`config.mk`:
```
export PLATFORM = asap7
export DESIGN_NAME = uart_boot_loader
export DESIGN_NICKNAME = d
export VERILOG_FILES = /design/src/rtl/loader_pkg.sv /design/src/rtl/uart_boot_loader.sv
export SDC_FILE = /design/constraint.sdc
export NUM_CORES = 1
export LEC_CHECK = 0
export ABC_AREA = 1
export BUFFER_PORTS_ARGS = -buffer_cell BUFx4_ASAP7_75t_R
export CORE_ASPECT_RATIO = 1.4
export CORE_MARGIN = 2.5
export CORE_UTILIZATION = 35
export CORNER = BC
export CTS_CLUSTER_SIZE = 28
export DETAILED_ROUTE_END_ITERATION = 10
export PLACE_DENSITY = 0.56
export SYNTH_ARGS = -nofsm -noshare
export SYNTH_HDL_FRONTEND = slang
export SYNTH_SLANG_ARGS = --single-unit
```
`constraint.sdc`:
```
# times in ps, capacitances in fF
create_clock -name clk -period 210 [get_ports clk]
set_input_delay 10.5 -clock clk [delete_from_list [all_inputs] [get_ports clk]]
set_output_delay 10.5 -clock clk [all_outputs]
set_load 1 [all_outputs]
```
`src/rtl/loader_pkg.sv`:
```
// Shared constants and state encoding for the UART boot loader.
package loader_pkg;

  localparam int unsigned BYTE_W = 8;
  localparam int unsigned WORD_W = 32;

  localparam logic [BYTE_W-1:0] HS_BYTE_DEF  = 8'hAA;
  localparam logic [BYTE_W-1:0] ACK_BYTE_DEF = 8'h55;
  localparam logic [BYTE_W-1:0] ERR_BYTE_DEF = 8'hEE;

  typedef enum logic [2:0] {
    ST_SEND_HS  = 3'd0,
    ST_WAIT_HS  = 3'd1,
    ST_RX_COUNT = 3'd2,
    ST_RX_WORD  = 3'd3,
    ST_SEND_END = 3'd4,
    ST_WAIT_END = 3'd5,
    ST_DONE     = 3'd6
  } loader_state_e;

endpackage

```
`src/rtl/uart_boot_loader.sv`:
```
// Loads a length-prefixed little-endian word image from the UART into
// instruction memory, bracketed by a handshake byte and an ACK/ERR byte.
module uart_boot_loader
  import loader_pkg::*;
#(
  parameter int unsigned       ADDR_W   = 14,
  parameter logic [BYTE_W-1:0] HS_BYTE  = HS_BYTE_DEF,
  parameter logic [BYTE_W-1:0] ACK_BYTE = ACK_BYTE_DEF,
  parameter logic [BYTE_W-1:0] ERR_BYTE = ERR_BYTE_DEF
) (
  input  logic              clk,
  input  logic              rst,
  input  logic [BYTE_W-1:0] rx_data,
  input  logic              rx_valid,
  input  logic              tx_busy,
  output logic [BYTE_W-1:0] tx_data,
  output logic              tx_start,
  output logic              imem_we,
  output logic [ADDR_W-1:0] imem_addr,
  output logic [WORD_W-1:0] imem_wdata,
  output logic              core_hold,
  output logic              done,
  output logic              err
);

  loader_state_e     state_q, state_d;
  logic [1:0]        byte_cnt_q, byte_cnt_d;
  logic [WORD_W-1:0] word_q, word_d;
  logic [ADDR_W-1:0] idx_q, idx_d;
  logic [ADDR_W-1:0] last_q, last_d;
  logic [BYTE_W-1:0] tx_data_q, tx_data_d;
  logic              tx_start_q, tx_start_d;
  logic              imem_we_q, imem_we_d;
  logic [ADDR_W-1:0] imem_addr_q, imem_addr_d;
  logic [WORD_W-1:0] imem_wdata_q, imem_wdata_d;
  logic              core_hold_q, core_hold_d;
  logic              done_q, done_d;
  logic              err_q, err_d;

  logic [WORD_W-1:0] word_full_c;
  logic              last_byte_c;
  logic              cnt_zero_c;
  logic              cnt_big_c;
  logic              tx_idle_c;

  // Bytes arrive LSB first, so each new byte enters at the top.
  assign word_full_c = {rx_data, word_q[WORD_W-1:BYTE_W]};
  assign last_byte_c = rx_valid && (byte_cnt_q == 2'd3);
  assign cnt_zero_c  = (word_full_c == '0);
  assign cnt_big_c   = (33'(word_full_c) > (33'(1) << ADDR_W));
  // The cycle tx_start is high is skipped so the transmitter can raise busy.
  assign tx_idle_c   = !tx_start_q && !tx_busy;

  always_ff @(posedge clk) begin
    if (rst) begin
      state_q      <= ST_SEND_HS;
      byte_cnt_q   <= '0;
      word_q       <= '0;
      idx_q        <= '0;
      last_q       <= '0;
      tx_data_q    <= '0;
      tx_start_q   <= 1'b0;
      imem_we_q    <= 1'b0;
      imem_addr_q  <= '0;
      imem_wdata_q <= '0;
      core_hold_q  <= 1'b1;
      done_q       <= 1'b0;
      err_q        <= 1'b0;
    end else begin
      state_q      <= state_d;
      byte_cnt_q   <= byte_cnt_d;
      word_q       <= word_d;
      idx_q        <= idx_d;
      last_q       <= last_d;
      tx_data_q    <= tx_data_d;
      tx_start_q   <= tx_start_d;
      imem_we_q    <= imem_we_d;
      imem_addr_q  <= imem_addr_d;
      imem_wdata_q <= imem_wdata_d;
      core_hold_q  <= core_hold_d;
      done_q       <= done_d;
      err_q        <= err_d;
    end
  end

  always_comb begin
    state_d = state_q;
    unique case (state_q)
      ST_SEND_HS:  if (!tx_busy) state_d = ST_WAIT_HS;
      ST_WAIT_HS:  if (tx_idle_c) state_d = ST_RX_COUNT;
      ST_RX_COUNT: if (last_byte_c) state_d = (cnt_zero_c || cnt_big_c) ? ST_SEND_END : ST_RX_WORD;
      ST_RX_WORD:  if (last_byte_c && (idx_q == last_q)) state_d = ST_SEND_END;
      ST_SEND_END: if (!tx_busy) state_d = ST_WAIT_END;
      ST_WAIT_END: if (tx_idle_c) state_d = ST_DONE;
      ST_DONE:     state_d = ST_DONE;
      default:     state_d = ST_SEND_HS;
    endcase
  end

  always_comb begin
    byte_cnt_d   = byte_cnt_q;
    word_d       = word_q;
    idx_d        = idx_q;
    last_d       = last_q;
    tx_data_d    = tx_data_q;
    tx_start_d   = 1'b0;
    imem_we_d    = 1'b0;
    imem_addr_d  = imem_addr_q;
    imem_wdata_d = imem_wdata_q;
    err_d        = err_q;
    unique case (state_q)
      ST_SEND_HS: begin
        if (!tx_busy) begin
          tx_start_d = 1'b1;
          tx_data_d  = HS_BYTE;
        end
      end
      ST_RX_COUNT: begin
        if (rx_valid) begin
          byte_cnt_d = byte_cnt_q + 2'd1;
          word_d     = word_full_c;
        end
        if (last_byte_c) begin
          last_d = ADDR_W'(word_full_c - 32'd1);
          err_d  = cnt_big_c;
        end
      end
      ST_RX_WORD: begin
        if (rx_valid) begin
          byte_cnt_d = byte_cnt_q + 2'd1;
          word_d     = word_full_c;
        end
        if (last_byte_c) begin
          imem_we_d    = 1'b1;
          imem_wdata_d = word_full_c;
          imem_addr_d  = idx_q;
          if (idx_q != last_q) idx_d = idx_q + ADDR_W'(1);
        end
      end
      ST_SEND_END: begin
        if (!tx_busy) begin
          tx_start_d = 1'b1;
          tx_data_d  = err_q ? ERR_BYTE : ACK_BYTE;
        end
      end
      default: ;
    endcase
    done_d      = (state_d == ST_DONE);
    core_hold_d = !((state_d == ST_DONE) && !err_d);
  end

  assign tx_data    = tx_data_q;
  assign tx_start   = tx_start_q;
  assign imem_we    = imem_we_q;
  assign imem_addr  = imem_addr_q;
  assign imem_wdata = imem_wdata_q;
  assign core_hold  = core_hold_q;
  assign done       = done_q;
  assign err        = err_q;

endmodule

```
Word level (Yosys, flattened, before mapping)
Cells that the tools add are included.
{"block": "classes", "order_cmp": 1, "eq_ne": 12, "reduce_logical": 21, "muxes": 16, "addsub": 3, "n_bitwise": 2}
{"operator": "$gt A32 B15 Y1 const B", "n": 1}
{"operator": "$logic_not A32 Y1", "n": 1}
{"operator": "$mux W8", "n": 3}
{"operator": "$mux W3", "n": 7}
{"operator": "$pmux W3 S7", "n": 1}
{"operator": "$pmux W8 S2", "n": 1}
{"operator": "$add A14 B1 Y14 const B", "n": 1}
{"operator": "$eq A14 B14 Y1", "n": 1}
{"operator": "$ne A14 B14 Y1", "n": 1}
{"operator": "$sub A14 B1 Y14 const B", "n": 1}
{"operator": "$eq A3 B3 Y1 const B", "n": 4}
{"operator": "$reduce_or A2 Y1", "n": 4}
{"operator": "$eq A3 B2 Y1 const B", "n": 2}
{"operator": "$reduce_and A2 Y1", "n": 3}
{"operator": "$reduce_and A3 Y1", "n": 2}
{"operator": "$logic_and A1 B1 Y1", "n": 4}
{"operator": "$logic_not A1 Y1", "n": 4}
{"operator": "$mux W1", "n": 4}
{"operator": "$ne A2 B2 Y1 const B", "n": 2}
{"operator": "$eq A3 B1 Y1 const B", "n": 1}
{"operator": "$logic_not A3 Y1", "n": 1}
{"operator": "$add A2 B1 Y2 const B", "n": 1}
{"operator": "$eq A2 B2 Y1 const B", "n": 1}
{"operator": "$not A1 Y1", "n": 2}
{"operator": "2 further kinds", "n": 2}
{"block": "totals", "ff_bits": 124, "wordCells": 68, "output_inout_bits": 59, "input_bits": 12}

Depth between registers and ports, before layout
Gate-level depths: netlist of the first run.
{"block": "depth", "depth_word": 8, "mapped_depth": 10, "mapped_depth_nobuf": 10}

Least setup slack after synthesis of the first run
Ideal clock, no wire load.
{"block": "synth_path", "path_kind": "register to register", "from": "reg idx_q[0]", "to": "reg idx_q[12]", "n_path_buf": 1, "period_less_slack_ps": 195.0, "required_time_ps": 198.4, "setup_time_ps": 11.6, "t_arrival_ps": 183.4, "stages_incl_launch_ff": 9, "path_slack_ps": 15.0, "cell_sequence": "DFFHQNx1 XNOR2x2 NAND2x2 NOR3x2 AOI21x1 INVx4 BUFx12f NAND2x2 AOI21x1"}
{"block": "synth_via", "elab_chain_len": 2, "elab_cells_between_ends": 3, "cone_classes": "add/sub: 1; eq/ne: 1; reduce/logical: 1"}
{"item": "start: declaration", "line_no": "uart_boot_loader.sv:29", "text": "logic [ADDR_W-1:0] idx_q, idx_d;"}
{"item": "start signal: assignment", "line_no": "uart_boot_loader.sv:73", "text": "idx_q <= idx_d;"}
{"item": "branches (longest 2 deep; another with $add A14 B1 Y14)"}
Parallel ways; which one is timed is not known.
A chain may end at the register's enable or synchronous reset.

Worst setup path in the final report of the first run
{"block": "layout_path", "from": "reg byte_cnt_q[0]", "to": "reg idx_q[13]"}
{"block": "layout_via", "elab_chain_len": 3}
{"item": "start: declaration", "line_no": "uart_boot_loader.sv:27", "text": "logic [1:0] byte_cnt_q, byte_cnt_d;"}
{"item": "start signal: assignment", "line_no": "uart_boot_loader.sv:71", "text": "byte_cnt_q <= byte_cnt_d;"}
{"item": "$eq A2 B2 Y1", "line_no": "uart_boot_loader.sv:48", "text": "assign last_byte_c = rx_valid && (byte_cnt_q == 2'd3);"}
{"item": "$logic_and A1 B1 Y1", "line_no": "uart_boot_loader.sv:48"}
{"item": "$reduce_and A3 Y1 (no line)"}
Every way passes these cells.

==> impl_metrics.tcl, run 1 <==
set metrics [dict create \
    min_period_ps 203.6 \
    rows 65 \
    synth_cells 617 \
    reg2reg_depth 8 \
    clkTransAtPathRegs_ps 25 \
    whs_path_depth 5 \
    final_cell_mix "OA21x2, DFFHQNx1, INVx1" \
    cp.required_ps 249 \
    area_delta_synth_final_pct 20.06 \
    design_area_um2 95.72 \
    place_ws_ps -10.69 \
    cpMostUsedCell "AOI21x1" \
    hold_viol_final 0 \
    finalWirelength_mm 1.589 \
    drcViolationCount 0 \
    insertion_delay_ps 55 \
    yosysWarnings 1 \
    grt_use_total_pct 4.857 \
    regArea_um2 32.38 \
    synth-seq-cells 111 \
    synth_top_area_share_pct 40.60 \
    startpoint_type "flip-flop" \
    multi_input_area_um2 39.77 \
    yosys.area.top_type "DFFHQNx1" \
    seq_area_frac_synth_pct 40.60 \
    rr_endpoint "idx_q[13]" \
    maxCapViolCount 0 \
    clock-sinks 111 \
    antenna_cells 0 \
    die_w_um 17.76 \
    place_inst 807 \
    die_height_um 22.86 \
    peakVddDrop_v 0.005053 \
    firstDrtPassIters 2 \
    wire_per_inst_um 1.843 \
    cp_slowest_cell "DFFHQNx1" \
    rsz0062_at_grt "false" \
    die-area_um2 405.8 \
    n_fill_cell 1144 \
    leakagePower_nw 68.87 \
    final_common_cell "OA21x2" \
    via_per_inst 5.993 \
    yosys-top-cells-area "DFFHQNx1, OA21x2, AOI21x1, INVx1, XOR2x2" \
    synthDistinctLibCells 32 \
    cp.arrival_ps 243 \
    io_pins 71 \
    final_nets 739 \
    grt_max_degree 49 \
    min-delay-path-class "in2reg" \
    syn-num-nets 629 \
    syn_avg_cell_area_um2 0.1292 \
    critPathKind "reg2reg" \
    drive_gt1_share_pct 46.72 \
    holdPathEnd "state_q[1]" \
    regToRegSetupSlack_ps 6 \
    io_buffers 70 \
    gp_congestion 0.5334 \
    worstHoldStart "tx_busy" \
    root_buffer "BUFx4" \
    reg2reg_from "byte_cnt_q[0]" \
    cts_max_level 3 \
    drtIter0Drc 65 \
    grt_pass1_wl_mm 2.534 \
    power-per-cell-area_mw_per_mm2 14610 \
    start_util_pct 35.80 \
    critPathCaptureType "flip-flop" \
    dp.final_hpwl_mm 1.222 \
    max_slew_margin_pct 57.13 \
    slowest_delay_ps 42 \
    syn-cell-area_um2 79.72 \
    ys.flop_type "DFFHQNx1" \
    finalCritPeriodShare_pct 96.95 \
    grt_pass1_vias 5080 \
    path_cells "INVx1, AND3x4, AND2x6, INVx2, AOI21x1, BUFx6f, OAI21x1, AOI21x1" \
    finalWorstSetupSlack_ps 6.412 \
    final_cell_count_no_fill 862 \
    tightest_slew_ps 137.2 \
    tritoncts "built" \
    drtAntennaViolNets 0 \
    finalSetupViolCount 0 \
    overflow 0 \
    vias 5166 \
    fmax_mhz 4912 \
    holdWs_ps 3.940 \
    status "completed" \
    numCtsBuffers 9 \
    path_max_fanout 19 \
    finalMaxSlewViolations 0 \
    place_area_um2 90.44 \
    finClkSkew_ps 6.656 \
    clk_path_buf_depth 2 \
    coreArea_um2 222.7 \
    async_flop_share_pct 0 \
]
flip-flops by register name, indices dropped and copies added (netlist names):
| register | cells |
|---|---|
| byte_cnt_q | 2 |
| core_hold | 1 |
| done | 1 |
| err | 1 |
| idx_q | 14 |
| imem_addr | 14 |
| imem_wdata | 32 |
| imem_we | 1 |
| last_q | 14 |
| state_q | 3 |
| tx_data | 3 |
| tx_start | 1 |
| word_q | 24 |
metrics by stage:
step | TNS (ps) | power (mW) | util, %
after floorplan | 0 | 0.9401 | -
after global placement | -13.36 | 0.9668 | 40.61
after detailed placement | -53.92 | 0.9672 | 40.61
after CTS | 0 | 1.406 | 42.78
after global routing | 0 | 1.438 | 42.98
final | 0 | 1.398 | 42.98
cells in the mapped netlist (2+ instances only):
master	n
OAI21x1	6
AOI21x1	43
BUFx2	33
NAND2x1	38
XNOR2x2	4
AND2x2	10
AOI211x1	2
AND3x4	2
XOR2x2	23
DFFHQNx1	111
OA21x2	126
NAND2x2	14
XOR2x1	4
AO21x1	29
INVx1	101
INVx2	5
AND3x1	11
NOR2x1	35
NOR2x2	2
NOR3x1	3
NAND3x1	4
critical path, delay by kind of cell (launching register included):
family	cells	cell delay, ps
flip-flops	1	42
AND/OR/NAND/NOR	2	51
AO/OA/AOI/OAI	3	44
buffers and inverters	3	49
worst max-delay path by stage:
stage,to,cells past startpoint,startpoint,slack (ps)
after floorplan,idx_q[12],8,idx_q[0],15
after global placement,idx_q[10],8,byte_cnt_q[0],-5
after detailed placement,idx_q[10],8,byte_cnt_q[0],-11
after CTS,idx_q[13],8,byte_cnt_q[0],1
after global routing,idx_q[13],8,byte_cnt_q[0],0.1
final,idx_q[13],8,byte_cnt_q[0],6
per-layer routing:
layer	vias to the layer above	track usage [%]	wire, µm
M3	154	11.06	879
M5	0	1.691	50
M7	-	0	0
M4	58	1.783	96
M2	2789	8.793	563
M1	2165	-	-
M6	0	0	0
timing repair:
item / CTS / global route
setup buffers: 4 / 2
resized for setup: 0 / 2
hold endpoints to repair: 17 / 3
setup endpoints to repair: 6 / 13
hold buffers: 30 / 3
power breakdown:
group | total [mW] | internal (mW) | switching [mW] | leakage (nW)
Combinational | 0.138 | 0.0664 | 0.0715 | 49.2
Sequential | 0.807 | 0.801 | 0.00548 | 18.3
Clock | 0.453 | 0.146 | 0.307 | 1.39
Total | 1.40 | 1.01 | 0.384 | 68.9
kinds of logic (layout without fill, tap and decap cells):
| group | after synthesis | in the layout | synth area share [%] |
|---|---|---|---|
| compound gates | 209 | 209 | 27.47 |
| buf+inv | 142 | 257 | 9.546 |
| simple gates | 124 | 124 | 16.08 |
| flops | 111 | 111 | 40.60 |
| xor+xnor | 31 | 31 | 6.309 |
cell type report:
type / instances / share of cell area [%]
multi-input cells: 364 / 41.55
flip-flops and latches: 111 / 33.83
repair buffers: 134 / 13.36
inverters: 107 / 5.011
well taps: 130 / 3.960
clock inverters: 6 / 1.203
clock buffers: 10 / 1.081
No activity file was read; power rests on OpenSTA's default activity.
==> run 2: changes to the inputs <==
--- a/config.mk
+++ b/config.mk
@@ -9,11 +9,11 @@
 export BUFFER_PORTS_ARGS = -buffer_cell BUFx4_ASAP7_75t_R
 export CORE_ASPECT_RATIO = 1.4
 export CORE_MARGIN = 2.5
-export CORE_UTILIZATION = 35
+export CORE_UTILIZATION = 59
 export CORNER = BC
 export CTS_CLUSTER_SIZE = 28
 export DETAILED_ROUTE_END_ITERATION = 10
-export PLACE_DENSITY = 0.56
+export PLACE_DENSITY = 0.84
 export SYNTH_ARGS = -nofsm -noshare
 export SYNTH_HDL_FRONTEND = slang
 export SYNTH_SLANG_ARGS = --single-unit
==> impl_metrics.tcl, run 2 (synthesis gave the netlist of run 1 again) <==
set metrics [dict create \
    drtIter0Drc 119 \
    fmax_mhz 4982 \
    final_cell_count_no_fill 804 \
    rr_endpoint "idx_q[7]" \
    final_common_cell "OA21x2" \
    start_util_pct 60.42 \
    grt_use_total_pct 6.587 \
    drive_gt1_share_pct 44.60 \
    area_delta_synth_final_pct 16.00 \
    firstDrtPassIters 3 \
    cp.arrival_ps 238 \
    place_inst 771 \
    insertion_delay_ps 52 \
    cp.required_ps 248 \
    overflow 0 \
    clock-sinks 111 \
    reg2reg_from "idx_q[1]" \
    die-area_um2 278.0 \
    path_max_fanout 4 \
    die_height_um 18.75 \
    io_buffers 70 \
    holdPathEnd "word_q[24]" \
    path_cells "NOR2x2, NAND3x1, INVx1, NAND2x1, NOR2x1, NAND2x1, XOR2x2, NAND2x1, AOI21x1" \
    slowest_delay_ps 52 \
    grt_max_degree 68 \
    drtAntennaViolNets 0 \
    gp_congestion 0.5329 \
    startpoint_type "flip-flop" \
    n_fill_cell 650 \
    root_buffer "BUFx4" \
    cts_max_level 3 \
    leakagePower_nw 66.06 \
    finalWirelength_mm 1.509 \
    wire_per_inst_um 1.877 \
    tritoncts "built" \
    m3_length_um 861 \
    drcViolationCount 0 \
    rows 50 \
    maxCapViolCount 0 \
    final_nets 711 \
    finalCritPeriodShare_pct 95.57 \
    peakVddDrop_v 0.006797 \
    fin_util_pct 70.09 \
    final_cell_mix "OA21x2, DFFHQNx1, INVx1" \
    coreArea_um2 131.9 \
    via_per_inst 6.403 \
    cp_slowest_cell "DFFHQNx1" \
    design_area_um2 92.48 \
    cpMostUsedCell "NAND2x1" \
    status "completed" \
    regToRegSetupSlack_ps 9 \
    finClkSkew_ps 4.652 \
    vias 5148 \
    grt_pass1_vias 4994 \
    wirelength_m2_um 485 \
    place_area_um2 88.75 \
    critPathKind "reg2reg" \
    critPathCaptureType "flip-flop" \
    whs_path_depth 4 \
    clkTransAtPathRegs_ps 24 \
    tightest_slew_ps 125.2 \
    dp.final_hpwl_mm 1.129 \
    finalSetupViolCount 0 \
    max_slew_margin_pct 60.88 \
    clk_path_buf_depth 2 \
    antenna_cells 0 \
    power-per-cell-area_mw_per_mm2 15920 \
    min-delay-path-class "in2reg" \
    reg2reg_depth 9 \
    worstHoldStart "rx_data[0]" \
    wl_m4_um 109 \
    grt_pass1_wl_mm 2.407 \
    finalMaxSlewViolations 0 \
    hold_viol_final 0 \
    die_w_um 14.82 \
    fin_tns_setup_ps 0 \
    rsz0062_at_grt "false" \
    numCtsBuffers 9 \
    min_period_ps 200.7 \
    largest_reg_flops 32 \
    io_pins 71 \
]
## run 2: cell types whose count changed in the layout (fill, tap and decap cells not counted)
cell and delta:
INVx5 -1, BUFx2 -16, BUFx3 -5, BUFx24 +2, INVx8 -1, CKINVDCx5p33 -1
AND2x4 +1, INVx6 -2, INVx3 +3, AND2x6 -1, BUFx6f -7
## run 2: final cells by class
class                           instances  area (µm²)  share of cell area [%]
Multi-Input combinational cell        364       39.75                   42.98
Inverter                              107       4.797                   5.187
Timing Repair Buffer                  106       10.16                   10.99
Sequential cell                       111       32.38                   35.02
Tap cell                              100       2.916                   3.153
Clock buffer                           12       1.910                   2.065
Clock inverter                          4      0.5686                  0.6149
## run 2: worst max path at each step
stage	to	from
2_1_floorplan	idx_q[12]	idx_q[0]
3_3_place_gp	idx_q[11]	idx_q[0]
3_5_place_dp	last_q[9]	word_q[8]
4_1_cts	idx_q[7]	idx_q[0]
5_1_grt	last_q[9]	word_q[8]
6_report	idx_q[7]	idx_q[1]
## run 2: worst max-delay path: cells and delay by family (launching register included)
| kind | cells | cell delay [ps] |
|---|---|---|
| simple gates | 6 | 87 |
| flops | 1 | 52 |
| xor+xnor | 1 | 26 |
| buf+inv | 1 | 11 |
| compound gates | 1 | 10 |
## run 2: report_power, final
| part | total [mW] | switching [mW] | internal, mW |
|---|---|---|---|
| Sequential | 0.807 | 0.00590 | 0.801 |
| Clock | 0.533 | 0.278 | 0.255 |
| Combinational | 0.132 | 0.0704 | 0.0620 |
## run 2: repair_timing
item	in CTS	in global routing
setup buffers	0	0
endpoints found under the hold margin	17	0
setup endpoints to repair	0	2
resized for setup	0	1
hold buffers	17	0
## run 2: stage by stage
stage / hold slack (ps) / setup slack, ps / total power [mW]
floorplan: 16.07 / 15.00 / 0.9401
global placement: 34.56 / 15.56 / 0.9630
CTS: 2.084 / 5.123 / 1.474
finish: 3.928 / 9.294 / 1.473
detailed placement: 34.71 / 10.33 / 0.9649
global route: 1.864 / 1.534 / 1.506
## run 2: layer usage
| layer | vias to the layer above | track usage, % | part of all wire, % |
|---|---|---|---|
| M1 | 2109 | - | - |
| M2 | 2812 | 11.15 | 32 |
| M3 | 173 | 15.77 | 57 |
| M7 | - | 0 | 0 |
| M4 | 54 | 2.548 | 7.2 |
| M5 | 0 | 2.118 | 3.5 |
| M6 | 0 | 0 | 0 |
==> run 3: changes to the inputs <==
--- a/config.mk
+++ b/config.mk
@@ -9,11 +9,11 @@
 export BUFFER_PORTS_ARGS = -buffer_cell BUFx4_ASAP7_75t_R
 export CORE_ASPECT_RATIO = 1.4
 export CORE_MARGIN = 2.5
-export CORE_UTILIZATION = 59
+export CORE_UTILIZATION = 26
 export CORNER = BC
 export CTS_CLUSTER_SIZE = 28
 export DETAILED_ROUTE_END_ITERATION = 10
-export PLACE_DENSITY = 0.84
+export PLACE_DENSITY = 0.46
 export SYNTH_ARGS = -nofsm -noshare
 export SYNTH_HDL_FRONTEND = slang
 export SYNTH_SLANG_ARGS = --single-unit
==> impl_metrics.tcl, run 3 (synthesis gave the netlist of run 1 again) <==
set metrics [dict create \
    final_cell_mix "OA21x2, DFFHQNx1, INVx1" \
    drcViolationCount 0 \
    path_max_fanout 13 \
    die-area_um2 509.2 \
    path_cells "XOR2x1, NOR2x1, NAND2x2, NOR3x2, AOI21x1, BUFx6f, OAI21x1, AOI21x1" \
    clkPwrFrac_pct 35.3 \
    numCtsBuffers 9 \
    crit_family "flip-flops" \
    min_period_ps 202.2 \
    start_util_pct 26.71 \
    fmax_mhz 4946 \
    grt_pass1_wl_mm 2.712 \
    p_sw_mw 0.3429 \
    drtAntennaViolNets 0 \
    multi_input_area_um2 39.75 \
    final_common_cell "OA21x2" \
    antenna_cells 0 \
    cp_slowest_cell "DFFHQNx1" \
    rows 75 \
    seqPwrFrac_pct 55.3 \
    overflow 0 \
    area_delta_synth_final_pct 18.97 \
    cp.required_ps 248 \
    drtIter0Drc 64 \
    dp.final_hpwl_mm 1.325 \
    peakVddDrop_v 0.004304 \
    clock-sinks 111 \
    startpoint_type "flip-flop" \
    clk_path_buf_depth 2 \
    path_buf_inv 1 \
    regArea_um2 32.37 \
    finalMaxSlewViolations 0 \
    status "completed" \
    rsz0062_at_grt "false" \
    fin_tns_setup_ps 0 \
    vias 5107 \
    wire_per_inst_um 1.986 \
    n_fill_cell 1406 \
    slowest_delay_ps 50 \
    final_nets 725 \
    firstDrtPassIters 2 \
    postCtsSetupBuffers 0 \
    finClkSkew_ps 4.313 \
    largest_reg_flops 32 \
    io_buffers 70 \
    via_per_inst 5.897 \
    max_slew_margin_pct 51.29 \
    io_pins 71 \
    coreArea_um2 298.5 \
    grt_pass1_vias 5083 \
    cp.arrival_ps 240 \
    hold_viol_final 0 \
    tightest_slew_ps 155.9 \
    die_height_um 25.72 \
    intPower_mw 1.115 \
    insertion_delay_ps 52 \
    tritoncts "built" \
    clkTransAtPathRegs_ps 24 \
    grt_use_total_pct 4.189 \
    cpMostUsedCell "AOI21x1" \
    cts_max_level 3 \
    finalCritPeriodShare_pct 96.27 \
    leakagePower_nw 67.71 \
    grt_max_degree 52 \
    post_cts_resized 0 \
    min-delay-path-class "in2reg" \
    maxCapViolCount 0 \
    power-per-cell-area_mw_per_mm2 15370 \
    pwr-share-comb_pct 9.3 \
    p_sw_share_pct 23.52 \
    die_w_um 19.80 \
    critPathKind "reg2reg" \
    drive_gt1_share_pct 45.39 \
    finalSetupViolCount 0 \
    finalPower_mw 1.458 \
    gp_congestion 0.5314 \
    postCtsHoldBufs 18 \
    critPathCaptureType "flip-flop" \
    root_buffer "BUFx4" \
    finalWirelength_mm 1.720 \
]
==> run 3: worst paths after layout <==
path / start / endpoint / slack (ps) / depth (start not counted)
worst max-delay path: idx_q[12] / idx_q[13] / 8 / 8
worst min-delay path: rx_data[2] / word_q[26] / 4 / 4
worst max register to register: idx_q[12] / idx_q[13] / 8 / 8
worst min register to register: imem_wdata[6] / imem_wdata[6] / 36 / 1
==> run 3: through the flow <==
| stage | hold WS [ps] | area [µm²] | worst slack (ps) | utilization, % | std cells |
|---|---|---|---|---|---|
| global placement | 34.70 | 91.26 | 6.579 | 30.57 | 831 |
| global route | 0.1332 | 94.84 | 0.8906 | 31.77 | 866 |
| floorplan | 16.07 | 79.72 | 15.00 | - | 617 |
| finish | 4.327 | 94.84 | 7.827 | 31.77 | 866 |
| CTS | 0.01481 | 94.62 | 7.280 | 31.70 | 863 |
| detailed placement | 34.86 | 91.26 | 4.365 | 30.57 | 831 |
==> run 3: power groups by stage <==
| stage | logic (mW) | clock network (mW) | registers (mW) |
|---|---|---|---|
| 2_1_floorplan | 0.0994 | 0 | 0.841 |
| 3_3_place_gp | 0.129 | 0 | 0.839 |
| 3_5_place_dp | 0.129 | 0 | 0.839 |
| 4_1_cts | 0.137 | 0.526 | 0.806 |
| 5_1_grt | 0.144 | 0.549 | 0.807 |
| 6_report | 0.136 | 0.515 | 0.806 |
==> run 3: worst reg2reg max path: stages, from the launching register on <==
cell	delay, ps
DFFHQNx1	50
XOR2x1	20
NOR2x1	13
NAND2x2	15
NOR3x2	14
AOI21x1	25
BUFx6f	25
OAI21x1	18
AOI21x1	9
==> run 3: metal layers <==
layer | up-vias | routed length (µm) | track usage (%)
M5 | 0 | 38 | 1.107
M4 | 47 | 120 | 1.814
M1 | 2135 | - | -
M2 | 2796 | 646 | 8.135
M3 | 129 | 913 | 9.145
M6 | 0 | 0 | 0
M7 | - | 0 | 0
==> run 3: cell type report <==
cell class	count	area share, %
inverter	107	5.058
clock inverter	1	0.07686
tap	150	4.612
clock buffer	13	2.091
multi-input combinational	364	41.91
timing repair buffer	120	12.13
sequential	111	34.13
